===== config.mk =====
export PLATFORM = ihp-sg13g2
export DESIGN_NAME = column_fetcher
export DESIGN_NICKNAME = d
export VERILOG_FILES = /design/src/rtl/hub75_pkg.sv /design/src/rtl/read_tag_pipe.sv /design/src/rtl/column_fetcher.sv
export SDC_FILE = /design/constraint.sdc
export NUM_CORES = 1
export LEC_CHECK = 0
export BUFFER_PORTS_ARGS = -buffer_cell sg13g2_buf_4
export CORE_MARGIN = 20
export CORE_UTILIZATION = 35
export CTS_BUF_LIST = sg13g2_buf_8
export CTS_CLUSTER_SIZE = 5
export DETAILED_ROUTE_END_ITERATION = 16
export SYNTH_ARGS = -nofsm -noshare
export SYNTH_HDL_FRONTEND = slang
export SYNTH_SLANG_ARGS = --single-unit

===== constraint.sdc =====
create_clock -name clk_in -period 4.2 [get_ports clk_in]
set_clock_uncertainty 0.15 [all_clocks]
set_input_delay 0.42 -clock clk_in [delete_from_list [all_inputs] [get_ports clk_in]]
set_output_delay 0.42 -clock clk_in [all_outputs]
set_load 0.02 [all_outputs]

===== src/rtl/hub75_pkg.sv =====
// rtl/hub75_pkg.sv - shared HUB75 column geometry, column type and fetch state encoding
package hub75_pkg;

    localparam int DEFAULT_ROTATIONAL_RES = 1024;
    localparam int DEFAULT_NUM_ROWS       = 64;
    localparam int DEFAULT_RGB_RES        = 9;

    // Bit-plane bases inside one pixel word: R0-2, G3-5, B6-8
    localparam int R_BASE = 0;
    localparam int G_BASE = 3;
    localparam int B_BASE = 6;

    typedef logic [1:0][DEFAULT_NUM_ROWS-1:0][DEFAULT_RGB_RES-1:0] column_t;

    typedef enum logic [1:0] {
        ST_IDLE,
        ST_FETCH,
        ST_PRESENT
    } state_t;

endpackage


===== src/rtl/read_tag_pipe.sv =====
// rtl/read_tag_pipe.sv - DEPTH-stage {valid, pixel index} delay line matching BRAM read latency
module read_tag_pipe #(
    parameter int DEPTH = 2,
    parameter int IDX_W = 6
) (
    input  logic             clk_in,
    input  logic             clr_in,
    input  logic             in_valid,
    input  logic [IDX_W-1:0] in_idx,
    output logic             out_valid,
    output logic [IDX_W-1:0] out_idx
);

    logic [DEPTH-1:0]            valid_q, valid_d;
    logic [DEPTH-1:0][IDX_W-1:0] idx_q, idx_d;

    always_comb begin
        valid_d    = valid_q;
        idx_d      = idx_q;
        valid_d[0] = in_valid;
        idx_d[0]   = in_idx;
        for (int i = 1; i < DEPTH; i++) begin
            valid_d[i] = valid_q[i-1];
            idx_d[i]   = idx_q[i-1];
        end
        if (clr_in) begin
            valid_d = '0;
        end
    end

    always_ff @(posedge clk_in) begin
        valid_q <= valid_d;
        idx_q   <= idx_d;
    end

    assign out_valid = valid_q[DEPTH-1];
    assign out_idx   = idx_q[DEPTH-1];

endmodule


===== src/rtl/column_fetcher.sv =====
// rtl/column_fetcher.sv - fetches one display column from frame BRAM and presents it on a valid/ready stream
module column_fetcher
    import hub75_pkg::*;
#(
    parameter int ROTATIONAL_RES = DEFAULT_ROTATIONAL_RES,
    parameter int NUM_ROWS       = DEFAULT_NUM_ROWS,
    parameter int RGB_RES        = DEFAULT_RGB_RES,
    parameter int READ_LATENCY   = 2
) (
    input  logic                                       clk_in,
    input  logic                                       rst_in,
    input  logic [$clog2(ROTATIONAL_RES)-1:0]          theta_in,
    input  logic                                       theta_valid,
    output logic [$clog2(ROTATIONAL_RES*NUM_ROWS)-1:0] mem_addr,
    input  logic [2*RGB_RES-1:0]                       mem_data,
    output logic [1:0][NUM_ROWS-1:0][RGB_RES-1:0]      column_data,
    output logic [$clog2(ROTATIONAL_RES)-1:0]          theta_out,
    output logic                                       tvalid,
    input  logic                                       tready,
    output logic                                       overrun
);

    localparam int THETA_W = $clog2(ROTATIONAL_RES);
    localparam int ADDR_W  = $clog2(ROTATIONAL_RES*NUM_ROWS);
    localparam int IDX_W   = $clog2(NUM_ROWS);
    // Power-of-two rows: the slot base is a shift and the first address issues the
    // cycle after the strobe. Otherwise the product is registered first (arm_q),
    // which delays the first address, and therefore tvalid, by one cycle.
    localparam bit ADDR_IS_SHIFT = ((NUM_ROWS & (NUM_ROWS - 1)) == 0);

    function automatic logic [ADDR_W-1:0] slot_base(input logic [THETA_W-1:0] t);
        return ADDR_W'(t) * ADDR_W'(NUM_ROWS);
    endfunction

    state_t                                 state_q, state_d;
    logic                                   tvalid_q, tvalid_d;
    logic [ADDR_W-1:0]                      mem_addr_q, mem_addr_d;
    logic [ADDR_W-1:0]                      prod_q, prod_d;
    logic                                   arm_q, arm_d;
    logic                                   issuing_q, issuing_d;
    logic [IDX_W-1:0]                       issue_cnt_q, issue_cnt_d;
    logic [THETA_W-1:0]                     theta_cur_q, theta_cur_d;
    logic [THETA_W-1:0]                     theta_out_q, theta_out_d;
    logic                                   pend_valid_q, pend_valid_d;
    logic [THETA_W-1:0]                     pend_theta_q, pend_theta_d;
    logic                                   overrun_q, overrun_d;
    logic [1:0][NUM_ROWS-1:0][RGB_RES-1:0]  col_q, col_d;

    logic                                   ret_valid;
    logic [IDX_W-1:0]                       ret_idx;
    logic                                   start;
    logic [THETA_W-1:0]                     start_theta;

    read_tag_pipe #(
        .DEPTH (READ_LATENCY),
        .IDX_W (IDX_W)
    ) u_tag_pipe (
        .clk_in    (clk_in),
        .clr_in    (rst_in),
        .in_valid  (issuing_q),
        .in_idx    (issue_cnt_q),
        .out_valid (ret_valid),
        .out_idx   (ret_idx)
    );

    always_comb begin
        state_d      = state_q;
        tvalid_d     = tvalid_q;
        mem_addr_d   = mem_addr_q;
        prod_d       = prod_q;
        arm_d        = arm_q;
        issuing_d    = issuing_q;
        issue_cnt_d  = issue_cnt_q;
        theta_cur_d  = theta_cur_q;
        theta_out_d  = theta_out_q;
        pend_valid_d = pend_valid_q;
        pend_theta_d = pend_theta_q;
        overrun_d    = overrun_q;
        col_d        = col_q;
        start        = 1'b0;
        start_theta  = theta_in;

        case (state_q)
            ST_IDLE: begin
                if (theta_valid) begin
                    start = 1'b1;
                end
            end
            ST_FETCH: begin
                if (theta_valid) begin
                    overrun_d    = overrun_q | pend_valid_q;
                    pend_valid_d = 1'b1;
                    pend_theta_d = theta_in;
                end
                if (arm_q) begin
                    mem_addr_d  = prod_q;
                    issuing_d   = 1'b1;
                    issue_cnt_d = '0;
                    arm_d       = 1'b0;
                end else if (issuing_q) begin
                    if (issue_cnt_q == IDX_W'(NUM_ROWS - 1)) begin
                        issuing_d = 1'b0;
                    end else begin
                        issue_cnt_d = issue_cnt_q + IDX_W'(1);
                        mem_addr_d  = mem_addr_q + ADDR_W'(1);
                    end
                end
                // Returns landing in a reset cycle belong to the abandoned fetch
                if (ret_valid && !rst_in) begin
                    col_d[0][ret_idx] = mem_data[RGB_RES-1:0];
                    col_d[1][ret_idx] = mem_data[2*RGB_RES-1:RGB_RES];
                    if (ret_idx == IDX_W'(NUM_ROWS - 1)) begin
                        state_d     = ST_PRESENT;
                        tvalid_d    = 1'b1;
                        theta_out_d = theta_cur_q;
                    end
                end
            end
            ST_PRESENT: begin
                if (tvalid_q && tready) begin
                    tvalid_d     = 1'b0;
                    pend_valid_d = 1'b0;
                    if (theta_valid) begin
                        start     = 1'b1;
                        overrun_d = overrun_q | pend_valid_q;
                    end else if (pend_valid_q) begin
                        start       = 1'b1;
                        start_theta = pend_theta_q;
                    end else begin
                        state_d = ST_IDLE;
                    end
                end else if (theta_valid) begin
                    overrun_d    = overrun_q | pend_valid_q;
                    pend_valid_d = 1'b1;
                    pend_theta_d = theta_in;
                end
            end
            default: begin
                state_d = ST_IDLE;
            end
        endcase

        if (start) begin
            state_d     = ST_FETCH;
            theta_cur_d = start_theta;
            if (ADDR_IS_SHIFT) begin
                mem_addr_d  = slot_base(start_theta);
                issuing_d   = 1'b1;
                issue_cnt_d = '0;
            end else begin
                prod_d = slot_base(start_theta);
                arm_d  = 1'b1;
            end
        end
    end

    always_ff @(posedge clk_in) begin
        if (rst_in) begin
            state_q      <= ST_IDLE;
            tvalid_q     <= 1'b0;
            mem_addr_q   <= '0;
            prod_q       <= '0;
            arm_q        <= 1'b0;
            issuing_q    <= 1'b0;
            issue_cnt_q  <= '0;
            theta_cur_q  <= '0;
            theta_out_q  <= '0;
            pend_valid_q <= 1'b0;
            pend_theta_q <= '0;
            overrun_q    <= 1'b0;
        end else begin
            state_q      <= state_d;
            tvalid_q     <= tvalid_d;
            mem_addr_q   <= mem_addr_d;
            prod_q       <= prod_d;
            arm_q        <= arm_d;
            issuing_q    <= issuing_d;
            issue_cnt_q  <= issue_cnt_d;
            theta_cur_q  <= theta_cur_d;
            theta_out_q  <= theta_out_d;
            pend_valid_q <= pend_valid_d;
            pend_theta_q <= pend_theta_d;
            overrun_q    <= overrun_d;
        end
    end

    always_ff @(posedge clk_in) begin
        col_q <= col_d;
    end

    assign mem_addr    = mem_addr_q;
    assign column_data = col_q;
    assign theta_out   = theta_out_q;
    assign tvalid      = tvalid_q;
    assign overrun     = overrun_q;

endmodule


# Word-level counts from Yosys, hierarchy flattened
# Cells that the tools add are included.
[totals]
register_bits = 1224
latch_bits = 0
ramBits = 0
mem_bits_ro = 0
in_bits = 32
out_inout_bits = 1180
word_cells = 226
memories = 0
[op_classes]
add_sub_neg = 2
mul = 0
div = 0
n_lt_le_gt_ge = 2
n_eq_ne = 17
shifts = 0
muxes = 40
n_bitwise = 3
n_reduce_logical = 19
[op_table]
columns = ["op", "n"]
rows = [
  ["576-bit bitwise mux", 2],
  ["16-bit two-way mux", 4],
  ["10-bit two-way mux", 6],
  ["9-bit demux with 6-bit select", 1],
  ["10-bit one-hot mux with 2 select lines", 1],
  ["16-bit by 1-bit adder with 16-bit output (second input constant)", 1],
  ["2-bit != test (second input constant)", 8],
  ["3-bit != test (second input constant)", 5],
  ["1-bit two-way mux", 14],
  ["6-bit equality test (second input constant)", 2],
  ["6-bit two-way mux", 2],
  ["6-bit AND reduction", 2],
  ["2-bit two-way mux", 5],
  ["9-bit two-way mux", 1],
  ["3-bit AND reduction", 3],
  ["6-bit by 7-bit less-than comparator with 1-bit output (second input constant)", 1],
  ["6-bit by 1-bit adder with 6-bit output (second input constant)", 1],
  ["6-bit by 1-bit >= comparator with 1-bit output (second input constant)", 1],
  ["1-bit one-hot mux with 2 select lines", 3],
  ["2-bit one-hot mux with 3 select lines", 1],
  ["2-bit AND reduction", 3],
  ["2-bit nonzero test", 3],
  ["4-bit AND reduction", 1],
  ["2-bit OR reduction", 2],
  ["other kinds (7)", 10],
]

# Depth between registers and ports, before layout
# Gate-level depths: netlist of run 1.
[logic_depth]
depth_word = 6
depth_mapped = 11

# Hierarchy
# From an unflattened synthesis of run 1, not the netlist that was laid out.
[unflattened]
cells_unflattened = 3047
area_unflattened_um2 = 87940.0
[modules_own_cells]
columns = ["module", "instances", "cells_per_inst", "area_per_inst_um2", "seq_area_each_um2"]
rows = [
  ["column_fetcher", 1, 3030, 87228.8, 59276.4],
  ["read_tag_pipe", 1, 17, 711.2, 685.8],
]

# Least setup slack after synthesis of run 1
# Ideal clock, no wire load.
[synth_path]
path_type = "input to register"
startpoint = "in rst_in"
endpoint = "reg col_q (netlist bit column_data[663])"
setup_time_ps = 122
arrival_ps = 1369
path_slack_ps = 2559
cell_stages = 10
n_path_buf = 5
cell_sequence = "buf_2 nor2b_2 nand3_1 buf_4 or3_1 buf_8 nor2_2 buf_8 buf_16 mux2_1"
[synth_via]
elab_chain_cells = 3
[synth_rtl]
columns = ["item", "line_no", "rtl"]
rows = [
  ["start: declaration", "column_fetcher.sv:11", "input logic rst_in,"],
  ["1-bit logical NOT", "column_fetcher.sv:109", "if (ret_valid && !rst_in) begin"],
  ["1-bit logical AND", "column_fetcher.sv:109", ""],
  ["2-bit AND reduction (no source line)", "n/a", ""],
  ["end signal: assignment", "column_fetcher.sv:188", "col_q <= col_d;"],
  ["end: declaration", "column_fetcher.sv:47", "logic [1:0][NUM_ROWS-1:0][RGB_RES-1:0] col_q, col_d;"],
]
# No other way between the ends.
# A chain may end at the register's enable or synchronous reset.

# Worst setup path after layout of run 1
[layout_path]
startpoint = "in rst_in"
endpoint = "reg col_q (netlist bit column_data[46])"
# The elaborated chain is that of the path after synthesis.

==> results of run 1 <==
## routing by layer
| layer | track usage [%] | vias up |
|---|---|---|
| Metal1 | - | 15900 |
| Metal2 | 22.3 | 14200 |
| Metal3 | 21.0 | 339 |
| Metal4 | 0.405 | 2 |
| Metal5 | 0 | - |
## placed cells by master, fill, tap and decap left out, drive strengths merged, types with 4 or more instances in the layout
cell type    netlist  layout
dlygate4sd3        0      27
mux2            1174    1174
xor2               8       8
nand2             86      86
nand2b             5       5
tiehi              1    1224
and2              10      10
inv                9      10
or2                6       6
nand3b             5       5
a21oi             28      28
nor2              62      62
dfrbpq          1224    1224
o21ai             22      22
buf              312    1877
a22oi              7       7
a221oi             4       4
nor2b             22      22
nand3              8       8
nand4              6       6
nor4               4       4
nor3              14      14
## per-stage QoR
step	util [%]	instances	setup WS, ps	hold WS (ps)
floorplan	-	4249	2560	33.6
global placement	45.0	5477	1300	35.0
detailed placement	45.0	5477	1280	34.8
CTS	48.3	5842	1420	6.04
global route	48.3	5842	1230	0.414
finish	48.3	5842	1410	30.1
## power groups by stage
| stage | Combinational, mW | Clock [mW] | Sequential [mW] |
|---|---|---|---|
| floorplan | 0.279 | 0 | 16.0 |
| global placement | 0.527 | 0 | 16.0 |
| detailed placement | 0.528 | 0 | 16.0 |
| CTS | 0.546 | 9.46 | 15.9 |
| global route | 0.624 | 9.99 | 15.9 |
| finish | 0.557 | 9.45 | 15.9 |
## flip-flops by register name, summed over array words and instances, names as in the netlist, 2 cells and up
register            flops
state_q                 2
u_tag_pipe.idx_d        6
u_tag_pipe.valid_q      2
issue_cnt_q             6
theta_cur_q            10
u_tag_pipe.out_idx      6
theta_out              10
mem_addr               16
pend_theta_q           10
column_data          1152
## worst max path at each step
stage                     depth (start not counted)                          to  slack, ps                     from
after floorplan                                  10  column_data[663]$_DFFE_PP_       2560                   rst_in
after global routing                              6   column_data[41]$_DFFE_PP_       1230  state_q[0]$_SDFFE_PP0P_
after global placement                            7   column_data[41]$_DFFE_PP_       1300                   rst_in
final                                             9   column_data[46]$_DFFE_PP_       1410                   rst_in
after detailed placement                          7   column_data[40]$_DFFE_PP_       1280                   rst_in
after CTS                                         6   column_data[40]$_DFFE_PP_       1420  state_q[0]$_SDFFE_PP0P_
## area by class of cell
class	count	area share [%]
repair buffers	1567	16.8
clock inverters	1	0.00448
flip-flops and latches	1224	49.4
multi-input cells	1480	19.9
clock buffers	337	6.54
tie cells	1224	7.31
inverters	9	0.0403
## critical path, stage by stage
cell,delay [ps]
dlygate4sd3_1,390
buf_4,120
nor2b_2,100
nand3b_1,510
nor3_2,560
nand2_2,280
buf_1,210
buf_1,240
mux2_1,190
## repair_timing
action | 4_1_cts | 5_1_grt
endpoints found under the setup margin | 0 | 0
hold buffers | 27 | 0
endpoints found under the hold margin | 68 | 0
## kinds of logic after synthesis
group,count (synthesis)
flip-flops,1224
multiplexers,1174
buffers and inverters,321
AND/OR/NAND/NOR,234
AO/OA/AOI/OAI,62
XOR/XNOR,10
other,1
==> summary.txt, run 1 <==
Hold path
  – Hold-critical path depth: 0
  – Hold Path Origin: u_tag_pipe.idx_d[7]$_DFF_P_
  – HP Class: reg2reg
  – Worst Hold Path EP: u_tag_pipe.out_idx[1]$_DFF_P_

Worst setup path
  – CP Class: in2reg
  – Data required, critical path: between 4000 and 5000 ps
  – R2R Setup Slk: 1450 ps
  – R2R cell count: 6
  – CP startpoint kind: primary input
  – CP arrival: 3010 ps
  – Critical-path maximum fanout: 8
  – FF-to-FF Start: u_tag_pipe.out_idx[1]$_DFF_P_
  – Worst setup EP type: register
  – R2R Path End: column_data[1102]$_DFFE_PP_

Global routing
  – Vias in the first global route: 33800
  – Largest net degree at the start of global routing: 17
  – GR Util All Layers: 10.9%
  – First-pass GRT wire length: between 300000 and 400000 um
  – Global route overflow: 0
  – Initial antenna violation count: 1

Cells and area
  – Fraction of layout cells with a size suffix above 1: between 20% and 30%
  – FILL cells: 13600
  – Ant. Diodes: 0
  – Nets: between 5000 and 6000
  – Area delta synth->final: 36.5%
  – Design area: about 120000 um2
  – Seq. cell area: roughly 60000 um2
  – Area of the multi-input gates: ~24000 um2

Job
  – Number of max-cap violations: 0

Timing
  – Final period utilization: between 60% and 70%
  – Final setup violation count: 0
  – Slew headroom: 66.6%
  – Final Hold Fails: 0
  – Setup TNS: 0 ps
  – Period minus WS final: between 2000 and 3000 ps
  – RSZ-0062 raised after global routing: false
  – Final slew viol count: 0
  – Max-fanout violation count: 1
  – Measured slew at the worst slew-check pin: between 800 and 900 ps
  – FMAX: ~360 MHz

Detailed routing
  – Total Wirelength: 258000 um
  – Routed wire per std cell: 44.1 um
  – Routed Metal4 length: slightly above 4000 um
  – DRC errors left: 0
  – Highest routed layer: Metal5
  – Drt via density: about 5.2
  – Pre-antenna DRT Iters: 5
  – Routed vias: 30500
  – Routed Antenna Nets: 0
  – Metal3 wire length: 137000 um
  – Initial DRC Count: approximately 1400
  – Metal2 Routed Length: 117000 um

Synthesis
  – Ys flop type: dfrbpq_1
  – Avg Synthesized Cell Area: 29.4 um2
  – Top cell type's share of synthesized area: 67.4%
  – Main combinational cell family by area after synthesis: multiplexers
  – Compound-cell area share of the yosys netlist: 0.675%
  – Top post-synthesis cells by area: dfrbpq_1, mux2_1, buf_8
  – Synthesized flop and latch total: 1224
  – Post-Syn Instances: 3026
  – Commonest cells in the netlist: dfrbpq_1, mux2_1, buf_1
  – Warnings from Yosys: 1
  – Mux share of post-synthesis cell area: roughly a quarter
  – Count leader, synth: dfrbpq_1
  – Post-synth top area cell: dfrbpq_1
  – XOR/XNOR share of the synthesized area: 0.163%
  – Simple-Gate Fraction of Synth Area: 2.43%
  – Part of the Yosys area used for sequential elements: 67.4%
  – Mapped cell area: 89000 um2
  – Yosys cell types: 36

Clock tree
  – Root buffer cell: buf_8
  – CTS tree: done
  – Setup Fix Bufs, Post-CTS: 0
  – Register clock-pin slew on the reported worst setup and hold paths: 30 ps
  – CTS Buffer Depth: 4
  – # H-tree levels: 6
  – Post-CTS sizing: 0
  – Later-pin clock latency in the skew report: 490 ps
  – CTS Buf Count: around 330
  – Sinks on Clock Net: 1224

Outcome
  – Failing checks: fanout limit
  – Run status: finished, violations left

Placed design
  – DP Area: roughly 110000 um2
  – PortBufs: about 1200
  – HPWL after DPL: ~210000 um
  – Placer Congestion: just over 0.6

Floorplan
  – Core area: 251000 um2
  – Tap Count: 0
  – Die ar.: a little under 300000 um2
  – Row cnt: 132
  – Die Y: 544 um
  – Die Wd: 544 um
  – IO Pins: roughly 1200
  – Initial core utilization: 35.4%

Power and ir drop
  – Cell Pwr Density: 213 nW/um2
  – Worst vdd ir: 5380 uV
  – Pint: 21.9 mW
  – Comb pwr share: 2.2%
  – Pleak: slightly above 9000 nW
  – Net Sw Power: 4.00 mW
  – Sw frac: 15.4%
  – Tot Pwr: 25.9 mW
  – Clock power frac: 36.5%
  – Sequential share of power: 61.4%
Note: power is estimated with default switching activity, not from simulation.
==> run 2: changes to the inputs <==
- clock period: 4.2 -> 2.6 ns (I/O delays scaled with it)
==> summary.txt, run 2 (same netlist as run 1, synthesis figures left out) <==
Timing
  – Final slew viol count: 0 (unchanged)
  – Period minus WS final: 2230 ps
  – Final Hold Fails: 0 (unchanged)
  – FMAX: between 400 and 500 MHz
  – RSZ-0062 raised after global routing: false
  – Slew headroom: 75.3% (+8.7 points)
  – Max-fanout violation count: 1 (unchanged)
  – Measured slew at the worst slew-check pin: 620 ps (-217 ps)
  – Final setup violation count: 0 (unchanged)
  – Setup TNS: 0 ps (unchanged)
  – Final period utilization: 85.7%

Power and ir drop
  – Sw frac: 15.5% (+0.025 points)
  – Net Sw Power: 6.47 mW (+62%)
  – Worst vdd ir: 7510 uV (+40%)
  – Pint: 35.4 mW (+62%)
  – Pleak: 9100 nW (-0.22%)
  – Cell Pwr Density: 342 nW/um2 (+61%)
  – Sequential share of power: 61.3% (about the same)
  – Clock power frac: 36.4% (about the same)
  – Comb pwr share: 2.2% (about the same)

Clock tree
  – CTS Buf Count: 326 (unchanged)
  – Register clock-pin slew on the reported worst setup and hold paths: 30 ps (about the same)
  – Post-CTS sizing: 0 (unchanged)
  – CTS tree: done
  – Later-pin clock latency in the skew report: 540 ps (+50 ps)
  – Sinks on Clock Net: 1224 (unchanged)
  – Root buffer cell: buf_8
  – CTS Buffer Depth: 4 (unchanged)
  – # H-tree levels: 6 (unchanged)

Floorplan
  – Row cnt: 132 (unchanged)
  – Core area: 251000 um2 (unchanged)
  – Die ar.: 296000 um2 (unchanged)
  – Die Wd: 544 um (unchanged)
  – IO Pins: 1212 (unchanged)
  – Tap Count: 0 (unchanged)
  – Die Y: 544 um (unchanged)
  – Initial core utilization: 35.4% (unchanged)

Detailed routing
  – Total Wirelength: 261000 um (+1.4%)
  – Routed vias: 30900 (+1.5%)
  – Routed wire per std cell: 44.3 um (+0.35%)
  – Initial DRC Count: 1301 (-7.3%)
  – Pre-antenna DRT Iters: 5 (unchanged)
  – Drt via density: 5.23 (+0.39%)
  – Routed Antenna Nets: 0 (unchanged)
  – DRC errors left: 0 (unchanged)

Cells and area
  – Nets: 5928 (+1.1%)
  – Most frequent cells in the layout: dfrbpq_1, tiehi, buf_4
  – Number of flip-flops in the largest register: 1152 (unchanged)
  – Fraction of layout cells with a size suffix above 1: 28.2% (+0.60 points)
  – Area delta synth->final: 37.4%
  – Ant. Diodes: 0 (unchanged)
  – Post-layout util: 48.6% (+0.33 points)
  – Design area: 122000 um2 (+0.69%)

Global routing
  – First-pass GRT wire length: 348000 um (+1.1%)
  – Vias in the first global route: 34100 (+0.89%)
  – GR Util All Layers: 11.0% (+0.13 points)
  – Initial antenna violation count: 3 (+2)
  – Global route overflow: 0 (unchanged)
  – Largest net degree at the start of global routing: 17 (unchanged)

Worst setup path
  – CP arrival: 2480 ps (-530 ps)
  – CP peak stage delay: 520 ps (-40 ps)
  – CP startpoint kind: register
  – R2R Path End: column_data[17]$_DFFE_PP_
  – R2R Setup Slk: 370 ps (-1080 ps)
  – Slowest CP cell: nor4_2
  – FF-to-FF Start: state_q[0]$_SDFFE_PP0P_
  – Critical-path cell list: nor2b_2, nand3b_1, buf_1, nor4_2, buf_2, mux2_1
  – R2R cell count: 6 (unchanged)
  – CP Class: reg2reg
  – Critical-path maximum fanout: 8 (unchanged)
  – Worst setup EP type: register
  – Data required, critical path: 2850 ps (-1560 ps)

Placed design
  – PortBufs: 1211 (unchanged)
  – DP Area: 114000 um2 (+0.40%)
  – HPWL after DPL: 213000 um (+0.97%)
  – Placer Congestion: 0.607 (-0.36%)

Job
  – Number of max-cap violations: 0 (unchanged)

Hold path
  – Hold-critical path depth: 0 (unchanged)
  – HP Class: reg2reg
  – Worst Hold Path EP: u_tag_pipe.out_idx[2]$_DFF_P_
  – Hold Path Origin: u_tag_pipe.idx_d[8]$_DFF_P_

Outcome
  – Run status: finished, violations left
  – Failing checks: fanout limit
## run 2: critical path: cells and delay by family (launching register included)
kind	cells	cell delay (ps)
buf+inv	2	470
flops	1	190
mux	1	180
simple gates	3	1160
## run 2: stage by stage
step	worst slack (ps)	total power, mW	hold WS, ps	std cells
2_1_floorplan	1060	26.4	33.6	4249
3_3_place_gp	228	26.8	35.9	5518
3_5_place_dp	225	26.8	34.2	5518
4_1_cts	153	41.9	13.4	5888
5_1_grt	173	42.9	4.95	5906
6_report	372	41.9	31.7	5906
## run 2: how the worst max path moves through the flow
| stage | start | endpoint | slack (ps) | cells past startpoint |
|---|---|---|---|---|
| final | state_q[0]$_SDFFE_PP0P_ | column_data[17]$_DFFE_PP_ | 370 | 6 |
| after global routing | u_tag_pipe.out_idx[1]$_DFF_P_ | column_data[954]$_DFFE_PP_ | 170 | 6 |
| after CTS | state_q[0]$_SDFFE_PP0P_ | column_data[17]$_DFFE_PP_ | 150 | 6 |
| after detailed placement | state_q[0]$_SDFFE_PP0P_ | column_data[17]$_DFFE_PP_ | 230 | 6 |
| after global placement | rst_in | column_data[17]$_DFFE_PP_ | 230 | 7 |
| after floorplan | state_q[0]$_SDFFE_PP0P_ | column_data[663]$_DFFE_PP_ | 1060 | 11 |
## run 2: what timing repair did
item / 4_1_cts / 5_1_grt
hold buffers: 32 / 18
setup buffers: 0 / 0
hold endpoints to repair: 187 / 42
## run 2: power groups by stage
stage / clock (mW) / combinational (mW) / sequential [mW]
after global routing: 16.1 / 1.04 / 25.7
after CTS: 15.3 / 0.897 / 25.7
after floorplan: 0 / 0.451 / 25.9
after detailed placement: 0 / 0.861 / 25.9
after global placement: 0 / 0.860 / 25.9
final: 15.3 / 0.937 / 25.7
## run 2: area by class of cell
cell class                      instances  area [um2]
Fill cell                           13500      129000
Inverter                                9        49.0
Clock buffer                          337        7950
Clock inverter                          1        5.44
Multi-Input combinational cell       1480       24200
Tie cell                             1224        8880
Timing Repair Buffer                 1631       21200
Sequential cell                      1224       60000
## run 2: routing by layer
metal   GRT usage, %  share of wire (%)  wire (um)
Metal2          22.8                 46     119000
Metal3          21.3                 53     139000
Metal4        0.0555                1.3       3350
Metal5             0             0.0061         16
==> run 3: changes to the inputs <==
- PLACE_DENSITY: unset -> 0.63
==> summary.txt, run 3 (same netlist as run 1, synthesis figures left out) <==
Cells and area
  – FILL cells: 13500 (+0.36%)
  – Fraction of layout cells with a size suffix above 1: 28.7% (+0.44 points)
  – Nets: 5903 (-0.42%)
  – Area delta synth->final: 37.2%
  – Area of the multi-input gates: 24200 um2 (about the same)
  – Ant. Diodes: 0 (unchanged)
  – Seq. cell area: 60000 um2 (unchanged)
  – Number of flip-flops in the largest register: 1152 (unchanged)
  – Most frequent cells in the layout: dfrbpq_1, tiehi, buf_4

Global routing
  – Vias in the first global route: 34000 (-0.30%)
  – Global route overflow: 0 (unchanged)
  – First-pass GRT wire length: 347000 um (-0.23%)
  – GR Util All Layers: 11.0% (about the same)
  – Largest net degree at the start of global routing: 17 (unchanged)
  – Initial antenna violation count: 3 (unchanged)

Outcome
  – Run status: finished, violations left
  – Failing checks: fanout limit

Power and ir drop
  – Pint: 35.4 mW (about the same)
  – Net Sw Power: 6.47 mW (about the same)
  – Cell Pwr Density: 343 nW/um2 (+0.15%)
  – Comb pwr share: 2.2% (about the same)
  – Worst vdd ir: 5390 uV (-28%)
  – Sequential share of power: 61.3% (about the same)
  – Clock power frac: 36.5% (about the same)
  – Sw frac: 15.5% (about the same)
  – Pleak: 9110 nW (+0.12%)

Worst setup path
  – Slowest CP cell: nand3_1
  – Data required, critical path: 2830 ps (-20 ps)
  – Critical-path maximum fanout: 8 (unchanged)
  – R2R Setup Slk: 280 ps (-90 ps)
  – CP Class: reg2reg
  – CP peak stage delay: 430 ps (-90 ps)
  – CP arrival: 2540 ps (+60 ps)
  – Worst setup EP type: register
  – CP startpoint kind: register
  – Critical-path cell list: nor2b_2, nand3_1, or3_1, nor2b_2, buf_1, mux2_1
  – Critical path's top delay family: simple AND/OR/NAND/NOR gates
  – CP bufs+invs: 1 (-1)
  – Worst path most repeated cell: nor2b_2

Clock tree
  – Sinks on Clock Net: 1224 (unchanged)
  – CTS Buffer Depth: 4 (unchanged)
  – CTS tree: done
  – Later-pin clock latency in the skew report: 500 ps (-40 ps)
  – Register clock-pin slew on the reported worst setup and hold paths: 30 ps (about the same)
  – Root buffer cell: buf_8
  – CTS Buf Count: 326 (unchanged)
  – # H-tree levels: 6 (unchanged)

Hold path
  – HP Class: reg2reg

Timing
  – Final slew viol count: 0 (unchanged)
  – PnR worst setup slack: 282 ps (-90.5 ps)
  – Final setup violation count: 0 (unchanged)
  – RSZ-0062 raised after global routing: false
  – Setup TNS: 0 ps (unchanged)
  – Measured slew at the worst slew-check pin: 668 ps (+48.5 ps)
  – Final Hold Slack: 36.4 ps (+4.67 ps)
  – FMAX: 431 MHz (-3.9%)
  – Period minus WS final: 2320 ps (+90.5 ps)
  – Slew headroom: 73.3% (-1.9 points)
  – Final period utilization: 89.2% (+3.5 points)
  – Final Hold Fails: 0 (unchanged)
  – Max-fanout violation count: 1 (unchanged)

Placed design
  – PortBufs: 1211 (unchanged)
  – Placer Congestion: 0.604 (-0.38%)
  – Pre-CTS WS: 246 ps (+21.3 ps)
  – HPWL after DPL: 213000 um (-0.26%)

Floorplan
  – Die ar.: 296000 um2 (unchanged)
  – Initial core utilization: 35.4% (unchanged)
  – Tap Count: 0 (unchanged)
  – Die Wd: 544 um (unchanged)
  – Core area: 251000 um2 (unchanged)
  – Row cnt: 132 (unchanged)
  – IO Pins: 1212 (unchanged)
  – Die Y: 544 um (unchanged)

Detailed routing
  – Routed vias: 31000 (+0.39%)
  – DRC errors left: 0 (unchanged)
  – Drt via density: 5.28 (+0.81%)
  – Initial DRC Count: 1416 (+8.8%)
  – Total Wirelength: 261000 um (-0.27%)
  – Pre-antenna DRT Iters: 4 (-1)
  – Routed Antenna Nets: 0 (unchanged)
  – Routed wire per std cell: 44.3 um (+0.15%)

Job
  – Number of max-cap violations: 0 (unchanged)
==> run 3: area by class of cell <==
cell class / count / share of cell area (%)
timing repair buffer: 1606 / 17.2
multi-input combinational: 1480 / 19.8
sequential: 1224 / 49.1
inverter: 9 / 0.0401
clock buffer: 337 / 6.51
clock inverter: 1 / 0.00446
tie: 1224 / 7.28
==> run 3: power groups by stage <==
stage | clock network [mW] | logic, mW | registers [mW]
after global placement | 0 | 0.865 | 25.9
after global routing | 16.1 | 1.03 | 25.7
after CTS | 15.3 | 0.902 | 25.7
after detailed placement | 0 | 0.866 | 25.9
final | 15.3 | 0.917 | 25.7
after floorplan | 0 | 0.451 | 25.9
==> run 3: what timing repair did <==
action / 4_1_cts / 5_1_grt
hold buffers: 33 / 0
endpoints found under the hold margin: 250 / 0
resized for setup: 0 / 1
setup buffers: 0 / 0
setup endpoints to repair: 0 / 2
==> run 3: final timing paths <==
path / from / end / cells past startpoint
worst max-delay path: state_q[0]$_SDFFE_PP0P_ / column_data[674]$_DFFE_PP_ / 6
worst min-delay path: u_tag_pipe.idx_d[8]$_DFF_P_ / u_tag_pipe.out_idx[2]$_DFF_P_ / 0
worst max register to register: state_q[0]$_SDFFE_PP0P_ / column_data[674]$_DFFE_PP_ / 6
worst min register to register: u_tag_pipe.idx_d[8]$_DFF_P_ / u_tag_pipe.out_idx[2]$_DFF_P_ / 0
==> run 3: metrics by stage <==
stage	total power, mW	util, %	instances	instance area, um2
CTS	41.9	48.5	5881	122000
floorplan	26.4	-	4249	97900
global placement	26.8	45.2	5510	114000
global route	42.8	48.5	5881	122000
finish	41.9	48.5	5881	122000
detailed placement	26.8	45.2	5510	114000
==> run 3: routing by layer <==
layer / track usage [%] / routed length (um)
Metal3: 21.3 / 139000
Metal4: 0.0930 / 2770
Metal2: 22.8 / 119000
Metal5: 0 / 34
